===== config.mk =====
export PLATFORM = asap7
export DESIGN_NAME = wb_stage
export DESIGN_NICKNAME = d
export VERILOG_FILES = /design/src/rtl/wb_pkg.sv /design/src/rtl/wb_fifo.sv /design/src/rtl/wb_stage.sv
export SDC_FILE = /design/constraint.sdc
export NUM_CORES = 1
export LEC_CHECK = 0
export BUFFER_PORTS_ARGS = -buffer_cell BUFx2_ASAP7_75t_R
export CAP_MARGIN = 20
export CELL_PAD_IN_SITES_DETAIL_PLACEMENT = 1
export CELL_PAD_IN_SITES_GLOBAL_PLACEMENT = 1
export CORE_MARGIN = 1.5
export CORE_UTILIZATION = 40
export CORNER = WC
export CTS_CLUSTER_DIAMETER = 40
export DETAILED_ROUTE_END_ITERATION = 7
export GPL_TIMING_DRIVEN = 0
export PLACE_DENSITY_LB_ADDON = 0.1
export SYNTH_ARGS = -nofsm -noshare
export SYNTH_HDL_FRONTEND = slang
export SYNTH_SLANG_ARGS = --single-unit
export TNS_END_PERCENT = 1

===== constraint.sdc =====
# times in ps, capacitances in fF
create_clock -name clk_i -period 532 [get_ports clk_i]
set_input_delay 0 -clock clk_i [delete_from_list [all_inputs] [get_ports clk_i]]
set_output_delay 0 -clock clk_i [all_outputs]
set_load 5 [all_outputs]

===== src/rtl/wb_pkg.sv =====
// ---------------------------------------------------------------------------
// wb_pkg: shared types and constants for the writeback stage.
//   XLEN     - integer datapath width
//   AW       - register-file address width
//   wb_req_t - one register-file write request (destination + data)
//   REG_ZERO - architectural x0, which is never written
// ---------------------------------------------------------------------------
package wb_pkg;

    localparam int XLEN = 32;
    localparam int AW   = 5;

    typedef struct packed {
        logic [AW-1:0]   addr;
        logic [XLEN-1:0] data;
    } wb_req_t;

    localparam logic [AW-1:0] REG_ZERO = '0;

endpackage


===== src/rtl/wb_fifo.sv =====
// ---------------------------------------------------------------------------
// wb_fifo: small synchronous FIFO buffering long-latency writeback requests.
// The head entry is read combinationally from storage; a pushed entry becomes
// visible at the head only from the following cycle (no fall-through).
// DEPTH must be a power of two >= 2 so the pointers wrap naturally.
//
// Ports:
//   clk_i, rst_ni    clock, asynchronous active-low reset
//   push_i           write push_data_i at the tail (ignored when full)
//   push_data_i      request to enqueue
//   pop_i            drop the head entry (ignored when empty)
//   head_o           current head entry
//   full_o, empty_o  occupancy flags
//   count_o          number of valid entries (0..DEPTH)
// ---------------------------------------------------------------------------
module wb_fifo
    import wb_pkg::*;
#(
    parameter int DEPTH = 4
) (
    input  logic                     clk_i,
    input  logic                     rst_ni,
    input  logic                     push_i,
    input  wb_req_t                  push_data_i,
    input  logic                     pop_i,
    output wb_req_t                  head_o,
    output logic                     full_o,
    output logic                     empty_o,
    output logic [$clog2(DEPTH):0]   count_o
);

    localparam int PW = $clog2(DEPTH);
    localparam int CW = $clog2(DEPTH) + 1;
    localparam logic [CW-1:0] FULL_CNT = CW'(DEPTH);

    wb_req_t       mem_q [DEPTH];
    logic [PW-1:0] wr_ptr_q;
    logic [PW-1:0] rd_ptr_q;
    logic [CW-1:0] cnt_q;
    logic          do_push;
    logic          do_pop;

    assign full_o  = (cnt_q == FULL_CNT);
    assign empty_o = (cnt_q == '0);
    assign do_pop  = pop_i & ~empty_o;
    assign do_push = push_i & ~full_o;

    always_ff @(posedge clk_i or negedge rst_ni) begin
        if (!rst_ni) begin
            wr_ptr_q <= '0;
            rd_ptr_q <= '0;
            cnt_q    <= '0;
        end else begin
            if (do_push) wr_ptr_q <= wr_ptr_q + 1'b1;
            if (do_pop)  rd_ptr_q <= rd_ptr_q + 1'b1;
            cnt_q <= cnt_q + CW'(do_push) - CW'(do_pop);
        end
    end

    always_ff @(posedge clk_i or negedge rst_ni) begin
        if (!rst_ni) begin
            for (int i = 0; i < DEPTH; i++) mem_q[i] <= '0;
        end else if (do_push) begin
            mem_q[wr_ptr_q] <= push_data_i;
        end
    end

    assign head_o  = mem_q[rd_ptr_q];
    assign count_o = cnt_q;

endmodule


===== src/rtl/wb_stage.sv =====
// ---------------------------------------------------------------------------
// wb_stage: writeback stage owning the integer register file's write port.
// Merges the in-order single-cycle pipe (priority) with long-latency results
// (load/mul/div) buffered in a FIFO, and drives a registered write port.
// A starvation guard stalls the pipe for one cycle when the LL FIFO has been
// full and blocked for STARVE_MAX consecutive cycles.
//
// Build option: define WB_FWD_EN to bypass the in-flight register-file write
// onto rs1_data_o/rs2_data_o; otherwise those outputs pass the raw read data.
//
// Ports:
//   clk_i, rst_ni                      clock, async active-low reset
//   pipe_valid_i/_rd_addr_i/_rd_data_i single-cycle pipe result
//   stall_o                            pipe must hold its request (registered)
//   ll_valid_i/ll_ready_o              LL handshake
//   ll_rd_addr_i/ll_rd_data_i          LL result
//   rd_wren_o/rd_addr_o/rd_data_o      register-file write port
//   rs1/rs2_addr_i, rs1/rs2_rf_data_i  decode read address / raw RF data
//   rs1/rs2_data_o                     operand data to decode
//   ll_count_o                         LL FIFO occupancy
// ---------------------------------------------------------------------------
module wb_stage #(
    parameter int XLEN       = 32,
    parameter int AW         = 5,
    parameter int LL_DEPTH   = 4,
    parameter int STARVE_MAX = 4
) (
    input  logic                        clk_i,
    input  logic                        rst_ni,
    input  logic                        pipe_valid_i,
    input  logic [AW-1:0]               pipe_rd_addr_i,
    input  logic [XLEN-1:0]             pipe_rd_data_i,
    output logic                        stall_o,
    input  logic                        ll_valid_i,
    output logic                        ll_ready_o,
    input  logic [AW-1:0]               ll_rd_addr_i,
    input  logic [XLEN-1:0]             ll_rd_data_i,
    output logic                        rd_wren_o,
    output logic [AW-1:0]               rd_addr_o,
    output logic [XLEN-1:0]             rd_data_o,
    input  logic [AW-1:0]               rs1_addr_i,
    input  logic [AW-1:0]               rs2_addr_i,
    input  logic [XLEN-1:0]             rs1_rf_data_i,
    input  logic [XLEN-1:0]             rs2_rf_data_i,
    output logic [XLEN-1:0]             rs1_data_o,
    output logic [XLEN-1:0]             rs2_data_o,
    output logic [$clog2(LL_DEPTH):0]   ll_count_o
);

    import wb_pkg::*;

    localparam int SW = $clog2(STARVE_MAX + 1);
    localparam logic [SW-1:0] STARVE_LIM = SW'(STARVE_MAX);

    wb_req_t         ll_req;
    wb_req_t         head;
    logic            fifo_full;
    logic            fifo_empty;
    logic            push;
    logic            pop;
    logic            pipe_req;

    logic            stall_q, stall_d;
    logic [SW-1:0]   starve_q, starve_d;
    logic            rd_wren_q, rd_wren_d;
    logic [AW-1:0]   rd_addr_q, rd_addr_d;
    logic [XLEN-1:0] rd_data_q, rd_data_d;

    // x0 requests are swallowed here: pipe x0 never claims the port, and an
    // LL x0 result completes its handshake without occupying a FIFO slot.
    assign pipe_req   = pipe_valid_i & (pipe_rd_addr_i != REG_ZERO) & ~stall_q;
    assign ll_ready_o = ~fifo_full;
    assign push       = ll_valid_i & ll_ready_o & (ll_rd_addr_i != REG_ZERO);
    assign pop        = ~pipe_req & ~fifo_empty;
    assign ll_req     = '{addr: ll_rd_addr_i, data: ll_rd_data_i};

    wb_fifo #(
        .DEPTH       (LL_DEPTH)
    ) u_ll_fifo (
        .clk_i       (clk_i),
        .rst_ni      (rst_ni),
        .push_i      (push),
        .push_data_i (ll_req),
        .pop_i       (pop),
        .head_o      (head),
        .full_o      (fifo_full),
        .empty_o     (fifo_empty),
        .count_o     (ll_count_o)
    );

    // Write-port arbitration; address/data hold their last value when idle.
    always_comb begin
        rd_wren_d = 1'b0;
        rd_addr_d = rd_addr_q;
        rd_data_d = rd_data_q;
        if (pipe_req) begin
            rd_wren_d = 1'b1;
            rd_addr_d = pipe_rd_addr_i;
            rd_data_d = pipe_rd_data_i;
        end else if (pop) begin
            rd_wren_d = 1'b1;
            rd_addr_d = head.addr;
            rd_data_d = head.data;
        end
    end

    // Starvation guard. stall is raised in the same edge that the counter
    // reaches the limit, so the stalled cycle pops the head and the stall
    // clears right after. Clearing on empty keeps the pipe from ever being
    // held with nothing to drain.
    always_comb begin
        starve_d = starve_q;
        stall_d  = stall_q;
        if (pop || fifo_empty) begin
            starve_d = '0;
            stall_d  = 1'b0;
        end else if (fifo_full && pipe_req) begin
            if (starve_q != STARVE_LIM) starve_d = starve_q + 1'b1;
            if (starve_d == STARVE_LIM) stall_d = 1'b1;
        end
    end

    always_ff @(posedge clk_i or negedge rst_ni) begin
        if (!rst_ni) begin
            stall_q   <= 1'b0;
            starve_q  <= '0;
            rd_wren_q <= 1'b0;
            rd_addr_q <= '0;
            rd_data_q <= '0;
        end else begin
            stall_q   <= stall_d;
            starve_q  <= starve_d;
            rd_wren_q <= rd_wren_d;
            rd_addr_q <= rd_addr_d;
            rd_data_q <= rd_data_d;
        end
    end

    assign stall_o   = stall_q;
    assign rd_wren_o = rd_wren_q;
    assign rd_addr_o = rd_addr_q;
    assign rd_data_o = rd_data_q;

`ifdef WB_FWD_EN
    // The register file does not bypass its own write to its read ports, so
    // the write being committed this cycle is forwarded here.
    function automatic logic [XLEN-1:0] fwd_sel(
        input logic [AW-1:0]   rs_addr,
        input logic [XLEN-1:0] rs_rf_data,
        input logic            wr_en,
        input logic [AW-1:0]   wr_addr,
        input logic [XLEN-1:0] wr_data
    );
        if (rs_addr == REG_ZERO)                 return '0;
        else if (wr_en && (wr_addr == rs_addr))  return wr_data;
        else                                     return rs_rf_data;
    endfunction

    assign rs1_data_o = fwd_sel(rs1_addr_i, rs1_rf_data_i, rd_wren_q, rd_addr_q, rd_data_q);
    assign rs2_data_o = fwd_sel(rs2_addr_i, rs2_rf_data_i, rd_wren_q, rd_addr_q, rd_data_q);
`else
    // Without forwarding, decode stalls on a match; read addresses are unused.
    logic unused_rs_addr;
    assign unused_rs_addr = ^{rs1_addr_i, rs2_addr_i};
    assign rs1_data_o     = rs1_rf_data_i;
    assign rs2_data_o     = rs2_rf_data_i;
`endif

endmodule


===== asap7_excerpts/config.mk =====
# Excerpt of asap7/config.mk
# A value set with ?= is a default, which the design's own settings replace.
export DONT_USE_CELLS          = *x1p*_ASAP7* *xp*_ASAP7*
export DONT_USE_CELLS          += SDF* ICG*
export IO_PLACER_H             ?= M4
export IO_PLACER_V             ?= M5
export PLACE_DENSITY ?= 0.60
export MIN_ROUTING_LAYER       ?= M2
export MIN_CLK_ROUTING_LAYER   ?= M4
export MAX_ROUTING_LAYER       ?= M7

===== asap7_excerpts/tech.lef =====
# Excerpt of asap7/lef/asap7_tech_1x_201209.lef
LAYER M2
  TYPE ROUTING ;
  DIRECTION HORIZONTAL ;
  WIDTH 0.018 ;
  PITCH 0.045 0.036 ;
END M2
LAYER M3
  TYPE ROUTING ;
  DIRECTION VERTICAL ;
  PITCH 0.036 ;
  WIDTH 0.018 ;
END M3
LAYER M4
  TYPE ROUTING ;
  DIRECTION HORIZONTAL ;
  PITCH 0.048 ;
  WIDTH 0.024 ;
END M4
LAYER M5
  TYPE ROUTING ;
  DIRECTION VERTICAL ;
  PITCH 0.048 ;
  WIDTH 0.024 ;
END M5
LAYER M6
  TYPE ROUTING ;
  DIRECTION HORIZONTAL ;
  PITCH 0.064 ;
  WIDTH 0.032 ;
END M6
LAYER M7
  TYPE ROUTING ;
  DIRECTION VERTICAL ;
  PITCH 0.064 ;
  WIDTH 0.032 ;
  TYPE ROUTING ;
  DIRECTION VERTICAL ;
END M7
# Excerpt of asap7/lef/asap7sc7p5t_28_R_1x_220121a.lef
SITE asap7sc7p5t
  CLASS CORE ;
  SIZE 0.054 BY 0.270 ;
END asap7sc7p5t

===== asap7_excerpts/setRC.tcl =====
# Excerpt of asap7/setRC.tcl
# kohm/um and fF/um, for estimates until the routed wires are extracted.
set_layer_rc -layer M2 -resistance 4.62311E-02 -capacitance 1.84542E-01
set_layer_rc -layer M3 -resistance 3.63251E-02 -capacitance 1.53955E-01
set_layer_rc -layer M4 -resistance 2.03083E-02 -capacitance 1.89434E-01
set_layer_rc -layer M5 -resistance 1.93005E-02 -capacitance 1.71593E-01
set_layer_rc -layer M6 -resistance 1.18619E-02 -capacitance 1.76146E-01
set_layer_rc -layer M7 -resistance 1.25311E-02 -capacitance 1.47030E-01
set_wire_rc -signal -resistance 3.23151E-02 -capacitance 1.73323E-01
set_wire_rc -clock -resistance 5.13971E-02 -capacitance 1.44549E-01

===== asap7_excerpts/cells.lib =====
/* An excerpt, not the whole library; the values are those that the flow read. Cells: for some kinds
   of gate, the type with the most total area after synthesis (run 1). It also covers part of the
   worst setup path after synthesis (run 1). Some of that path's arcs have their delay table, in
   full. All files have the units and conditions of the first. Other cells, attributes and tables
   are omitted. */
/* asap7/lib/NLDM/asap7sc7p5t_AO_RVT_SS_nldm_211120.lib.gz */
library (asap7sc7p5t_AO_RVT_SS_nldm_211120) {
  delay_model : table_lookup;
  capacitive_load_unit (1,ff);
  leakage_power_unit : "1pW";
  time_unit : "1ps";
  voltage_unit : "1V";
  nom_temperature : 100;
  nom_voltage : 0.63;
  operating_conditions (PVT_0P63V_100C) {
    process : 1;
    temperature : 100;
    voltage : 0.63;
  }
  cell (AO21x1_ASAP7_75t_R) {
    area : 0.08748;
    leakage_power () {
      value : 1595.57;
    }
    pin (Y) {
      direction : output;
      function : "(A1 * A2) + (B)";
      max_capacitance : 46.08;
    }
    pin (A1) {
      direction : input;
      capacitance : 0.514506;
      rise_capacitance : 0.514506;
      fall_capacitance : 0.50706;
    }
    pin (A2) {
      direction : input;
      capacitance : 0.528252;
      rise_capacitance : 0.528014;
      fall_capacitance : 0.528252;
    }
    pin (B) {
      direction : input;
      capacitance : 0.529141;
      rise_capacitance : 0.525341;
      fall_capacitance : 0.529141;
    }
  }
}
/* asap7/lib/NLDM/asap7sc7p5t_INVBUF_RVT_SS_nldm_220122.lib.gz */
library (asap7sc7p5t_INVBUF_RVT_SS_nldm_211120) {
  cell (BUFx2_ASAP7_75t_R) {
    area : 0.0729;
    leakage_power () {
      value : 1885.9;
    }
    pin (Y) {
      direction : output;
      function : "A";
      max_capacitance : 92.16;
    }
    pin (A) {
      direction : input;
      capacitance : 0.5065;
      rise_capacitance : 0.5065;
      fall_capacitance : 0.506375;
    }
  }
}
/* asap7/lib/NLDM/asap7sc7p5t_OA_RVT_SS_nldm_211120.lib.gz */
library (asap7sc7p5t_OA_RVT_SS_nldm_211120) {
  cell (OA211x2_ASAP7_75t_R) {
    area : 0.11664;
    leakage_power () {
      value : 2244.72;
    }
    pin (Y) {
      direction : output;
      function : "(A1 * B * C) + (A2 * B * C)";
      max_capacitance : 92.16;
    }
    pin (A1) {
      direction : input;
      capacitance : 0.452518;
      rise_capacitance : 0.450054;
      fall_capacitance : 0.452518;
    }
    pin (A2) {
      direction : input;
      capacitance : 0.481403;
      rise_capacitance : 0.481403;
      fall_capacitance : 0.480953;
    }
    pin (B) {
      direction : input;
      capacitance : 0.364942;
      rise_capacitance : 0.364942;
      fall_capacitance : 0.359935;
    }
    pin (C) {
      direction : input;
      capacitance : 0.375156;
      rise_capacitance : 0.375156;
      fall_capacitance : 0.368269;
    }
  }
}
/* asap7/lib/NLDM/asap7sc7p5t_SEQ_RVT_SS_nldm_220123.lib */
library (asap7sc7p5t_SEQ_RVT_SS_nldm_220123) {
  lu_table_template (delay_template_7x7) {
    variable_1 : input_net_transition;
    variable_2 : total_output_net_capacitance;
  }
  cell (DFFASRHQNx1_ASAP7_75t_R) {
    area : 0.37908;
    leakage_power () {
      value : 4004.39;
    }
    pin (QN) {
      direction : output;
      function : "IQN";
      max_capacitance : 46.08;
      timing () {
        related_pin : "CLK";
        timing_sense : non_unate;
        timing_type : rising_edge;
        cell_rise (delay_template_7x7) {
          index_1 ("5, 10, 20, 40, 80, 160, 320");
          index_2 ("0.72, 1.44, 2.88, 5.76, 11.52, 23.04, 46.08");
          values ( \
            "75.4111, 83.5419, 97.0244, 119.339, 158.132, 232.379, 380.235", \
            "77.2531, 85.3986, 98.8772, 121.191, 159.987, 234.236, 382.081", \
            "80.9714, 89.1247, 102.605, 124.919, 163.711, 237.961, 385.814", \
            "87.9139, 96.0466, 109.524, 131.846, 170.7, 245.036, 392.446", \
            "98.813, 106.946, 120.426, 142.748, 181.592, 255.913, 403.476", \
            "114.235, 122.371, 135.837, 158.144, 196.988, 271.286, 418.959", \
            "135.732, 143.872, 157.338, 179.663, 218.5, 292.651, 440.443" \
          );
        }
      }
    }
    pin (CLK) {
      direction : input;
      capacitance : 0.433982;
      rise_capacitance : 0.433982;
      fall_capacitance : 0.433396;
    }
    pin (D) {
      direction : input;
      capacitance : 0.527811;
      rise_capacitance : 0.527811;
      fall_capacitance : 0.521693;
    }
    pin (RESETN) {
      direction : input;
      capacitance : 0.704025;
      rise_capacitance : 0.704025;
      fall_capacitance : 0.701066;
    }
    pin (SETN) {
      direction : input;
      capacitance : 1.02641;
      rise_capacitance : 1.02641;
      fall_capacitance : 1.0259;
    }
    ff (IQN,IQNN) {
      clear : "!SETN";
      clocked_on : "CLK";
      next_state : "!D";
      preset : "!RESETN";
    }
  }
}
/* asap7/lib/NLDM/asap7sc7p5t_SIMPLE_RVT_SS_nldm_211120.lib.gz */
library (asap7sc7p5t_SIMPLE_RVT_SS_nldm_211120) {
  lu_table_template (delay_template_7x7_x1) {
    variable_1 : input_net_transition;
    variable_2 : total_output_net_capacitance;
  }
  cell (AND2x2_ASAP7_75t_R) {
    area : 0.08748;
    pin (Y) {
      direction : output;
      function : "(A * B)";
      max_capacitance : 92.16;
      timing () {
        related_pin : "A";
        timing_sense : positive_unate;
        timing_type : combinational;
        cell_fall (delay_template_7x7_x1) {
          index_1 ("5, 10, 20, 40, 80, 160, 320");
          index_2 ("1.44, 2.88, 5.76, 11.52, 23.04, 46.08, 92.16");
          values ( \
            "29.7527, 34.4868, 42.5076, 57.0719, 85.2622, 141.189, 252.828", \
            "31.3607, 36.1011, 44.1189, 58.6922, 86.8876, 142.822, 254.451", \
            "34.9035, 39.6551, 47.6741, 62.2518, 90.4581, 146.419, 258.05", \
            "42.3114, 47.0452, 55.0957, 69.66, 97.8873, 153.835, 265.47", \
            "54.4402, 59.4088, 67.629, 82.23, 110.448, 166.352, 277.993", \
            "70.7507, 76.2048, 84.874, 99.809, 128.063, 183.918, 295.538", \
            "92.7815, 98.9218, 108.398, 123.932, 152.463, 208.434, 320.044" \
          );
        }
      }
    }
    pin (A) {
      direction : input;
      capacitance : 0.447496;
      rise_capacitance : 0.447496;
      fall_capacitance : 0.437154;
    }
    pin (B) {
      direction : input;
      capacitance : 0.490388;
      rise_capacitance : 0.489888;
      fall_capacitance : 0.490388;
    }
  }
  cell (NAND2x1_ASAP7_75t_R) {
    area : 0.08748;
    leakage_power () {
      value : 1019.9;
    }
    pin (Y) {
      direction : output;
      function : "(!A) + (!B)";
      max_capacitance : 46.08;
      timing () {
        related_pin : "A";
        timing_sense : negative_unate;
        timing_type : combinational;
        cell_fall (delay_template_7x7_x1) {
          index_1 ("5, 10, 20, 40, 80, 160, 320");
          index_2 ("0.72, 1.44, 2.88, 5.76, 11.52, 23.04, 46.08");
          values ( \
            "10.402, 13.6025, 19.934, 32.554, 57.7606, 108.158, 208.919", \
            "12.0322, 15.2586, 21.6163, 34.2424, 59.4611, 109.865, 210.637", \
            "14.6827, 18.1063, 24.5065, 37.1576, 62.3612, 112.783, 213.525", \
            "18.3263, 22.4295, 29.7093, 42.6, 67.7948, 118.3, 218.948", \
            "23.3257, 28.7459, 37.6811, 52.6073, 78.271, 128.941, 229.611", \
            "28.8695, 36.6375, 48.7152, 67.6634, 98.083, 150.588, 250.867", \
            "33.6787, 45.0014, 62.3365, 88.6727, 127.749, 188.975, 294.827" \
          );
        }
      }
    }
    pin (A) {
      direction : input;
      capacitance : 0.924899;
      rise_capacitance : 0.924899;
      fall_capacitance : 0.89242;
    }
    pin (B) {
      direction : input;
      capacitance : 0.924444;
      rise_capacitance : 0.924352;
      fall_capacitance : 0.924444;
    }
  }
}

Word-level counts from Yosys, hierarchy flattened. Index checks and enable logic that the tools add are counted.

Add/sub/neg operators: 5. Bitwise gates (word level): 13. Mux-type cells: 20. Reduce and logical (&&, ||, !) cells: 10. $lt $le $gt $ge: 3. Eq/ne operators: 3.

Operator list (count): $bwmux 148 (1); $mux 37 (3); $bmux 37 s2 (1); $demux 37 s2 (1); $mux 32 (2); $mux 3 (5); $mux 5 (2); $reduce_bool 5->1 (2); $and 1x1->1 (7); $eq 3x3->1 const B (2); $ge 3x3->1 const B (2); $not 2->3 (2); $reduce_bool 2->1 (3); $mux 1 (5); $add 2x1->2 const B (2); $not 1->1 (4); $add 3x1->3 (1); $add 3x1->3 const B (1); $logic_not 3->1 (1); $lt 3x1->1 const B (1); $ne 3x3->1 const B (1); $sub 3x1->3 (1); $logic_and 1x1->1 (2); $reduce_and 2->1 (1); $logic_or 1x1->1 (1).

Bits of input ports: 152. Output and inout bits: 107. Bits in registers: 197.

Longest topological paths before layout. Gate-level depths: netlist (run 1).

Depth in word-level cells: 11. Mapped depth: 10. Mapped depth without buffers: 7.

Modules after synthesis. Synthesis (run 1) repeated with hierarchy kept, for this count alone.

Cell total of the unflattened synthesis: 1152. Area total of the unflattened synthesis: 157.274 um^2.

By module, submodules not included: wb_fifo (area each 117.165 um^2, cells an instance 815, times used 1); wb_stage (area each 40.110 um^2, cells an instance 337, times used 1).

Worst setup path after synthesis (run 1). OpenSTA, ideal clock, no wires.

Kind: reg2reg. Start: reg u_ll_fifo.cnt_q[1] (netlist: u_ll_fifo.count_o[1]). End: reg u_ll_fifo.cnt_q[2] (netlist: u_ll_fifo.count_o[2]). Data required time: 497.5 ps. Setup slack: -8.7 ps. Stages on the path, launching flop included: 11. Arrival: 506.2 ps. Cells stage by stage: DFFASRHQNx1 -> BUFx2 -> NAND2x1 -> OA211x2 -> BUFx3 -> BUFx12f -> BUFx3 -> AND2x2 -> FAx1 -> XNOR2x2 -> XNOR2x2.

Cells in the longest elaborated chain, start to end: 7.

Ends and longest elaborated chain: from (decl) (RTL line wb_fifo.sv:39) `logic [CW-1:0] cnt_q;`; from (signal assigned) (RTL line wb_fifo.sv:56) `cnt_q <= cnt_q + CW'(do_push) - CW'(do_pop);`; $eq 3x3->1 (RTL line wb_fifo.sv:43) `assign full_o = (cnt_q == FULL_CNT);`; $not 1->1 (RTL line wb_fifo.sv:46, wb_stage.sv:72); $and 1x1->1 (2 in a row) (RTL line wb_stage.sv:73) `assign push = ll_valid_i & ll_ready_o & (ll_rd_addr_i != REG_ZERO);`; $and 1x1->1 (RTL line wb_fifo.sv:46) `assign do_push = push_i & ~full_o;`; $add 3x1->3 (RTL line wb_fifo.sv:56); $sub 3x1->3 * (RTL line wb_fifo.sv:56).

Every way passes the cells marked *; elsewhere a longest branch is shown, timed or not. A chain may end at the register's enable or synchronous reset.

Final worst setup path (run 1).
Start: reg u_ll_fifo.cnt_q[1] (netlist: u_ll_fifo.count_o[1]). End: reg rd_data_q[14] (netlist: rd_data_o[14]).

Cells in the longest elaborated chain, start to end: 4.

Ends and longest elaborated chain: $logic_not 3->1 (RTL line wb_fifo.sv:44) `assign empty_o = (cnt_q == '0);`; $not 1->1 (RTL line wb_stage.sv:74) `assign pop = ~pipe_req & ~fifo_empty;`; $and 1x1->1 (RTL line wb_stage.sv:74); $reduce_bool 2->1 (no line); to (signal assigned) (RTL line wb_stage.sv:135) `rd_data_q <= rd_data_d;`; to (decl) (RTL line wb_stage.sv:67) `logic [XLEN-1:0] rd_data_q, rd_data_d;`.

No other way between the ends.

The excerpt's cells in the synthesized netlist (run 1).
Cells by type: DFFASRHQNx1 (count 197, total area 74.679 um^2); AO21x1 (count 152, total area 13.297 um^2); BUFx2 (count 141, total area 10.279 um^2); OA211x2 (count 78, total area 9.098 um^2); NAND2x1 (count 84, total area 7.348 um^2); AND2x2 (count 9, total area 0.787 um^2); types not in the excerpt (21) (count 439, total area 40.153 um^2); all cells (count 1100, total area 155.642 um^2).

Cell delays on the worst setup path before layout (run 1). OpenSTA, ideal clock, no wires.

Kind: reg2reg. Launch clock arrival: 0.0 ps.

Arc by arc: DFFASRHQNx1 (arc CLK->QN, edges rise->rise, input slew 0.0 ps, load 2.19 fF, cell delay 88.7 ps, output arrival 88.7 ps); BUFx2 (arc A->Y, edges rise->rise, input slew 52.3 ps, load 4.80 fF, cell delay 51.6 ps, output arrival 140.3 ps); NAND2x1 (arc A->Y, edges rise->fall, input slew 40.3 ps, load 2.06 fF, cell delay 25.6 ps, output arrival 165.9 ps); OA211x2 (arc A2->Y, edges fall->fall, input slew 29.5 ps, load 0.59 fF, cell delay 51.6 ps, output arrival 217.5 ps); BUFx3 (arc A->Y, edges fall->fall, input slew 20.2 ps, load 4.19 fF, cell delay 36.1 ps, output arrival 253.6 ps); BUFx12f (arc A->Y, edges fall->fall, input slew 21.5 ps, load 6.91 fF, cell delay 30.3 ps, output arrival 283.9 ps); BUFx3 (arc A->Y, edges fall->fall, input slew 13.9 ps, load 9.26 fF, cell delay 43.0 ps, output arrival 326.9 ps); AND2x2 (arc A->Y, edges fall->fall, input slew 37.6 ps, load 1.40 fF, cell delay 41.3 ps, output arrival 368.1 ps); FAx1 (arc CI->CON, edges fall->rise, input slew 15.6 ps, load 0.86 fF, cell delay 32.7 ps, output arrival 400.8 ps); XNOR2x2 (arc B->Y, edges rise->fall, input slew 63.1 ps, load 0.77 fF, cell delay 63.2 ps, output arrival 464.0 ps); XNOR2x2 (arc B->Y, edges fall->rise, input slew 15.6 ps, load 0.53 fF, cell delay 42.2 ps, output arrival 506.2 ps).

Arrival: 506.2 ps. Data required time: 497.5 ps. Setup slack: -8.7 ps.

==> results_dict.tcl, run 1 <==
set metrics [dict create \
    status "complete, no violations" \
    crit_arrival_ps 616 \
    fmax_mhz 1930 \
    initial_core_util_pct 40.6 \
    die-area_um2 516 \
    dr.pass1.iters 3 \
    swShare_pct 39.6 \
    maxCapViolCount 0 \
    p_int_mw 1.31 \
    path_class "register to register" \
    max_stage_delay_ps 95 \
    cts_max_level 4 \
    crit_required_ps 631 \
    ys_top_cells_by_count "197 x DFFASRHQNx1, 152 x AO21x1, 141 x BUFx2" \
    grt_pass1_wl_um 7550 \
    numCtsBuffers 17 \
    gp_congestion 0.568 \
    crit_path_cell_trace "BUFx3, BUFx2, AND3x1, BUFx3, INVx2, BUFx3, OA21x2, AO32x1, BUFx2, BUFx2" \
    diodes 0 \
    yosysSeqAreaShare_pct 48.0 \
    post-route-period-util_pct 97.3 \
    final_nets 2003 \
    grt_usage_pct 12.0 \
    cts_root_buf "BUFx4" \
    netlist-cell-type-count 27 \
    grt_max_degree 66 \
    grt_pass1_vias 13091 \
    synth.largest_area_cell "DFFASRHQNx1" \
    fin_ws_ps 14.4 \
    synth_most_common_cell "DFFASRHQNx1" \
    drc 0 \
    dpl.hpwl_um 3440 \
    synth_cells 1100 \
    synth_area_um2 156 \
    cts_tree "done" \
    cp_slowest_cell "DFFASRHQNx1" \
    place_ws_ps -27.8 \
    via_per_inst 6.95 \
    leakage_nw 2030 \
    fin_crit_ps 518 \
    die_x_um 22.7 \
    async_flop_share_pct 100 \
    yosysTopAreaCellShare_pct 48.0 \
    fin_skew_ps 9.02 \
    hold_class "input pin to async pin" \
    layout-drive-gt1-share_pct 46.9 \
    rsz0062_at_grt "no" \
    grt_overflow_total 0 \
    p_per_area_nw_per_um2 10100 \
    clockPowerShare_pct 12.5 \
    hold_viol_final 0 \
    max-slew-margin-rel_pct 28.9 \
    dr.first_iter.drc_count 304 \
    vias 13953 \
    synth_ff_type "DFFASRHQNx1" \
    finalPower_mw 2.17 \
    drtAntennaViolNets 0 \
    io_buffers 184 \
    rows 72 \
    p_seq_share_pct 32.1 \
    avgSynthCellArea_um2 0.141 \
    die_h_um 22.7 \
    cp-start-kind "register" \
    ir_worst_vdd_mv 3.14 \
    path_clk_slew_ps 26 \
    coreArea_um2 383 \
    syn2layout_area_growth_pct 37.6 \
    drt_wl_total_um 5200 \
    synth.area.top_cells "DFFASRHQNx1 48%, AO21x1 8.5%, AOI21x1 8.5%" \
    io_pins 259 \
    end_kind "register" \
    cts_sinks 197 \
    insertion_delay_ps 131 \
    synth-seq-cells 197 \
    p_switching_uw 858 \
    path_max_fanout 10 \
    setup_viol 0 \
    wire_per_inst_um 2.59 \
    clock_path_buffers 2 \
    worstMarginPinSlew_ps 228 \
    ys_warn_count 1 \
    comb_power_share_pct 55.3 \
    slew_violations 0 \
]
[critical path: cells and delay by family (launching register included)]
| kind | cells | cell delay (ps) |
|---|---|---|
| AO/OA/AOI/OAI | 2 | 77 |
| buffers and inverters | 7 | 279 |
| flip-flops | 1 | 95 |
| AND/OR/NAND/NOR | 1 | 31 |
[power groups by stage]
stage	sequential (mW)	clock (mW)	combinational, mW
finish	0.696	0.271	1.20
global route	0.707	0.284	1.25
CTS	0.696	0.273	1.19
detailed placement	0.705	0	1.08
global placement	0.704	0	1.07
floorplan	0.691	0	0.859
[through the flow]
stage	util (%)	instance area (um2)	hold slack, ps	setup TNS, ps	cells
after floorplan	-	164	-28.2	0	1296
after global placement	47.5	182	37.5	-22736	1624
after detailed placement	47.8	183	12.5	-27.8	1627
after CTS	55.6	213	-24.3	0	1995
after global routing	55.9	214	1.07	0	2007
final	55.9	214	5.25	0	2007
[registers in the layout, summed over array words and instances (netlist names)]
| register | cells |
|---|---|
| u_ll_fifo.wr_ptr_q | 2 |
| rd_wren_o | 1 |
| u_ll_fifo.count_o | 3 |
| starve_q | 3 |
| u_ll_fifo.rd_ptr_q | 2 |
| rd_data_o | 32 |
| stall_o | 1 |
| rd_addr_o | 5 |
| u_ll_fifo.mem_q | 148 |
[what timing repair did]
item / 4_1_cts / 5_1_grt
endpoints found under the setup margin: 1 / 9
gates resized for setup: 2 / 3
hold buffers: 333 / 12
hold endpoints to repair: 317 / 12
cloned: 0 / 0
setup buffers: 3 / 1
[cell type report]
| cell class | count | area [um2] |
|---|---|---|
| fill | 2924 | 169 |
| sequential | 197 | 74.7 |
| multi-input combinational | 606 | 61.5 |
| timing repair buffer | 536 | 40.3 |
| buffer | 172 | 14.1 |
| tie | 197 | 8.62 |
| inverter | 123 | 5.39 |
| clock buffer | 24 | 4.45 |
| tap | 144 | 4.20 |
| clock inverter | 8 | 0.962 |
[cells in the final DEF (no fill, tap or decap), drive strengths merged, types with 16 or more instances in the layout]
master,count
OR3,40
AND3,37
NAND2,84
AOI21,114
INV,130
TIEHI,197
AO21,152
OA211,78
AO22,21
AO32,16
OA21,37
DFFASRHQN,197
BUF,732
[routing by layer]
metal | routed length, um | global-route usage (%) | vias to the layer above
M5 | 184 | 2.94 | 0
M2 | 1900 | 26.5 | 7899
M1 | - | - | 4953
M3 | 2600 | 25.4 | 911
M6 | 0 | 0 | 0
M7 | 0 | 0 | -
M4 | 514 | 3.55 | 190
[logic make-up after synthesis]
family	Yosys count	synth area share, %
XOR/XNOR	5	0.515
other	1	0.0281
AND/OR/NAND/NOR	178	10.2
flip-flops	197	48.0
AO/OA/AOI/OAI	422	28.6
buffers and inverters	296	12.5
adder cells (fa/ha/maj)	1	0.131
[path summary, 6_finish.rpt]
check                                startpoint  slack [ps]                  end  cells after the start
hold / removal                           rst_ni           5   u_ll_fifo.mem_q[8]                      5
min in group clk_i           pipe_rd_data_i[15]           7        rd_data_o[15]                      6
max in group asynchronous                rst_ni         219  u_ll_fifo.mem_q[27]                      8
setup / recovery           u_ll_fifo.count_o[1]          14        rd_data_o[14]                     10
hold reg to reg              u_ll_fifo.mem_q[7]         102   u_ll_fifo.mem_q[7]                      2
setup reg to reg           u_ll_fifo.count_o[1]          14        rd_data_o[14]                     10
Note: power is estimated with default switching activity, not from simulation.
==> inputs of run 2 (changes only) <==
- CORE_MARGIN: 1.5 -> unset
- RECOVER_POWER: unset -> 50
==> results_dict.tcl, run 2 (same netlist as run 1, synthesis figures left out) <==
set metrics [dict create \
    grt_usage_pct 12.7 \
    layout-drive-gt1-share_pct 47.0 \
    crit_arrival_ps 621 \
    drt_wl_total_um 5050 \
    maxCapViolCount 0 \
    max-slew-margin-rel_pct -48.4 \
    path_max_fanout 10 \
    setup_viol 0 \
    gp_congestion 0.565 \
    end_kind "register" \
    dr.pass1.iters 4 \
    insertion_delay_ps 133 \
    slew_violations 170 \
    hold_viol_final 0 \
    whs_ps 5.98 \
    fin_skew_ps 9.29 \
    final_area_um2 213 \
    layout_commonest_cell "BUFx2" \
    final_cell_mix "673 x BUFx2, 197 x DFFASRHQNx1, 197 x TIEHIx1, 152 x AO21x1, 122 x INVx1" \
    dpl.hpwl_um 3260 \
    coreArea_um2 382 \
    via_per_inst 6.86 \
    top_register "u_ll_fifo.mem_q" \
    drc 0 \
    syn2layout_area_growth_pct 36.7 \
    cts_sinks 197 \
    fin_crit_ps 522 \
    die_h_um 21.7 \
    path_class "register to register" \
    leakage_nw 1990 \
    largest_reg_flops 148 \
    status "finished with violations" \
    io_buffers 184 \
    post-route-period-util_pct 98.1 \
    grt_max_degree 68 \
    die_x_um 21.7 \
    grt_pass1_vias 13019 \
    worstMarginPinSlew_ps 475 \
    cts_max_level 4 \
    die-area_um2 472 \
    dr.first_iter.drc_count 218 \
    failed_checks "max-slew violations" \
    clock_path_buffers 2 \
    rows 72 \
    cp-start-kind "register" \
    wire_per_inst_um 2.51 \
    diodes 0 \
    final_nets 2005 \
    hold_class "input pin to register" \
    numCtsBuffers 17 \
    drtAntennaViolNets 0 \
    rsz0062_at_grt "no" \
    ir_worst_vdd_mv 3.70 \
    p_per_area_nw_per_um2 10100 \
    cts_root_buf "BUFx4" \
    dpl_cell_area_um2 183 \
    path_clk_slew_ps 28 \
    initial_core_util_pct 40.7 \
    vias 13788 \
    io_pins 259 \
    crit_required_ps 631 \
    fmax_mhz 1920 \
    grt_overflow_total 0 \
    cts_tree "done" \
    grt_pass1_wl_um 7430 \
]
run 2: worst paths after layout:
path | start | endpoint | slack (ps) | cells after the start
min reg2reg | u_ll_fifo.mem_q[32] | u_ll_fifo.mem_q[32] | 102 | 2
min | pipe_rd_data_i[26] | rd_data_o[26] | 6 | 6
max in group asynchronous | rst_ni | rd_data_o[18] | 86 | 8
max | u_ll_fifo.count_o[1] | rd_data_o[22] | 10 | 9
max reg2reg | u_ll_fifo.count_o[1] | rd_data_o[22] | 10 | 9
min in group asynchronous | rst_ni | rd_data_o[8] | 7 | 7
run 2: final cells by class:
type                    instances  area (um2)
repair buffers                538        39.3
fillers                      2926         169
multi-input cells             606        61.5
inverters                     123        5.39
well taps                     144        4.20
flip-flops and latches        197        74.7
clock inverters                14        1.44
clock buffers                  18        3.57
tie cells                     197        8.62
plain buffers                 172        14.1
run 2: stage by stage:
stage	worst slack (ps)	std cells	TNS, ps	utilization (%)	power (mW)
CTS	5.05	1993	0	55.6	2.13
floorplan	6.03	1296	0	-	1.55
global route	0.0137	2009	0	55.7	2.21
global placement	-134	1624	-23406	47.6	1.77
detailed placement	-30.0	1627	-30.0	48.0	1.78
finish	10.2	2009	0	55.7	2.14
run 2: report_power, final:
group	switching (mW)	total (mW)	internal [mW]	leakage, nW
clock network	0.136	0.256	0.121	93.7
registers	0.109	0.697	0.588	462
logic	0.616	1.19	0.570	1440
total	0.861	2.14	1.28	1990
run 2: per-layer routing:
| layer | part of all wire, % | routed length [um] | GRT usage [%] |
|---|---|---|---|
| M7 | 0 | 0 | 0 |
| M6 | 0 | 0 | 0 |
| M5 | 2.7 | 134 | 2.73 |
| M4 | 8.6 | 433 | 2.47 |
| M3 | 51 | 2590 | 27.1 |
| M2 | 37 | 1890 | 29.1 |
run 2: critical path: stages (launching register included):
cell and delay (ps):
DFFASRHQNx1 108, BUFx3 42, BUFx2 41, AND3x1 31
BUFx3 39, INVx2 46, BUFx2 69, OA21x2 45
AO22x1 33, BUFx2 29
run 2: timing repair:
item	CTS	global route
gates resized for setup	1	4
endpoints found under the setup margin	1	13
setup buffers	1	0
hold buffers	334	16
hold endpoints to repair	382	15
==> inputs of run 3 (changes only) <==
- PLACE_DENSITY: unset -> 0.75
- PLACE_DENSITY_LB_ADDON: 0.1 -> unset
==> results_dict.tcl, run 3 (same netlist as run 1, synthesis figures left out) <==
set metrics [dict create \
    largest_reg_flops 148 \
    drc 0 \
    comb_power_share_pct 55.1 \
    drtAntennaViolNets 0 \
    dr.pass1.iters 4 \
    dpl.hpwl_um 3260 \
    layout-drive-gt1-share_pct 46.5 \
    grt_pass1_wl_um 7420 \
    crit_required_ps 627 \
    final_cell_mix "660 x BUFx2, 197 x DFFASRHQNx1, 197 x TIEHIx1, 152 x AO21x1, 122 x INVx1" \
    p_seq_share_pct 32.3 \
    cp-start-kind "register" \
    cts_max_level 4 \
    end_kind "register" \
    wire_per_inst_um 2.49 \
    clockPowerShare_pct 12.6 \
    die-area_um2 472 \
    post-route-period-util_pct 98.0 \
    clock_path_buffers 2 \
    vias 13839 \
    p_per_area_nw_per_um2 10200 \
    fin_crit_ps 522 \
    rsz0062_at_grt "no" \
    leakage_nw 1990 \
    finalPower_mw 2.16 \
    dr.first_iter.drc_count 264 \
    top_register "u_ll_fifo.mem_q" \
    path_max_fanout 10 \
    fmax_mhz 1920 \
    path_clk_slew_ps 26 \
    path_class "register to register" \
    grt_pass1_vias 13260 \
    insertion_delay_ps 130 \
    register_area_um2 74.7 \
    drt_wl_total_um 4960 \
    crit_arrival_ps 617 \
    fin_skew_ps 8.74 \
    ir_worst_vdd_mv 3.86 \
    setup_viol 0 \
    cts_sinks 197 \
    dp.cells 1627 \
    hold_viol_final 0 \
    die_h_um 21.7 \
    swShare_pct 39.4 \
    cts_tree "done" \
    numCtsBuffers 17 \
    failed_checks "max-slew violations" \
    finalNonFillerCells 1994 \
    gp_congestion 0.573 \
    final_nets 1990 \
    via_per_inst 6.94 \
    coreArea_um2 382 \
    initial_core_util_pct 40.7 \
    io_pins 259 \
    syn2layout_area_growth_pct 36.2 \
    grt_max_degree 70 \
    die_x_um 21.7 \
    io_buffers 184 \
    maxCapViolCount 0 \
    p_switching_uw 852 \
    diodes 0 \
    fill_cells 2927 \
    status "finished with violations" \
    multi_input_area_um2 61.5 \
    cts_root_buf "BUFx4" \
    hold_class "input pin to register" \
    p_int_mw 1.31 \
    worstMarginPinSlew_ps 519 \
    grt_overflow_total 0 \
    layout_commonest_cell "BUFx2" \
    grt_usage_pct 12.6 \
    slew_violations 70 \
    max-slew-margin-rel_pct -62.1 \
    rows 72 \
]
-- run 3: timing repair --
| item | 4_1_cts | 5_1_grt |
|---|---|---|
| endpoints found under the hold margin | 338 | 2 |
| cloned | 0 | 0 |
| setup endpoints to repair | 1 | 9 |
| hold buffers | 330 | 2 |
| setup buffers | 3 | 0 |
-- run 3: area by class of cell --
cell class,instances,area share [%]
well taps,144,1.98
plain buffers,173,6.73
tie cells,197,4.06
inverters,123,2.54
repair buffers,522,18.0
multi-input cells,606,29.0
clock buffers,27,2.30
flip-flops and latches,197,35.2
clock inverters,5,0.199
-- run 3: worst max-delay path: stages (launching register included) --
cell	delay (ps)
DFFASRHQNx1	94
BUFx3	38
BUFx2	41
AND3x1	31
BUFx3	41
INVx2	51
BUFx3	62
OA21x2	40
AO32x1	35
BUFx2	27
BUFx2	24
-- run 3: through the flow --
| stage | cell area [um2] | utilization [%] | hold WS, ps | setup slack (ps) | setup TNS [ps] |
|---|---|---|---|---|---|
| 6_report | 212 | 55.5 | 6.32 | 10.4 | 0 |
| 5_1_grt | 212 | 55.5 | 0.682 | 2.04 | 0 |
| 4_1_cts | 213 | 55.7 | 0.0816 | 4.22 | 0 |
| 3_5_place_dp | 183 | 48.0 | 17.6 | -23.2 | -23.2 |
| 3_3_place_gp | 182 | 47.6 | 37.4 | -124 | -21423 |
| 2_1_floorplan | 164 | - | -28.2 | 6.03 | 0 |
-- run 3: final timing paths --
kind / start / endpoint / slack, ps / depth (start not counted)
setup / recovery: u_ll_fifo.count_o[1] / rd_addr_o[1] / 10 / 10
hold / removal: pipe_rd_data_i[15] / rd_data_o[15] / 6 / 6
setup reg to reg: u_ll_fifo.count_o[1] / rd_addr_o[1] / 10 / 10
hold reg to reg: u_ll_fifo.mem_q[2] / u_ll_fifo.mem_q[2] / 101 / 2
max in group asynchronous: rst_ni / u_ll_fifo.mem_q[53] / 60 / 9
min in group asynchronous: rst_ni / u_ll_fifo.mem_q[35] / 64 / 7
-- run 3: power groups by stage --
stage	sequential [mW]	clock (mW)	combinational [mW]
final	0.698	0.272	1.19
after global routing	0.709	0.285	1.24
after CTS	0.697	0.274	1.18
after detailed placement	0.706	0	1.08
after global placement	0.704	0	1.06
after floorplan	0.691	0	0.859
-- run 3: layer usage --
layer	part of all wire (%)	track usage, %	routed length (um)
M7	0	0	0
M6	0	0	0
M5	3.2	3.13	159
M4	10	2.80	500
M3	51	26.7	2520
M2	36	28.7	1780
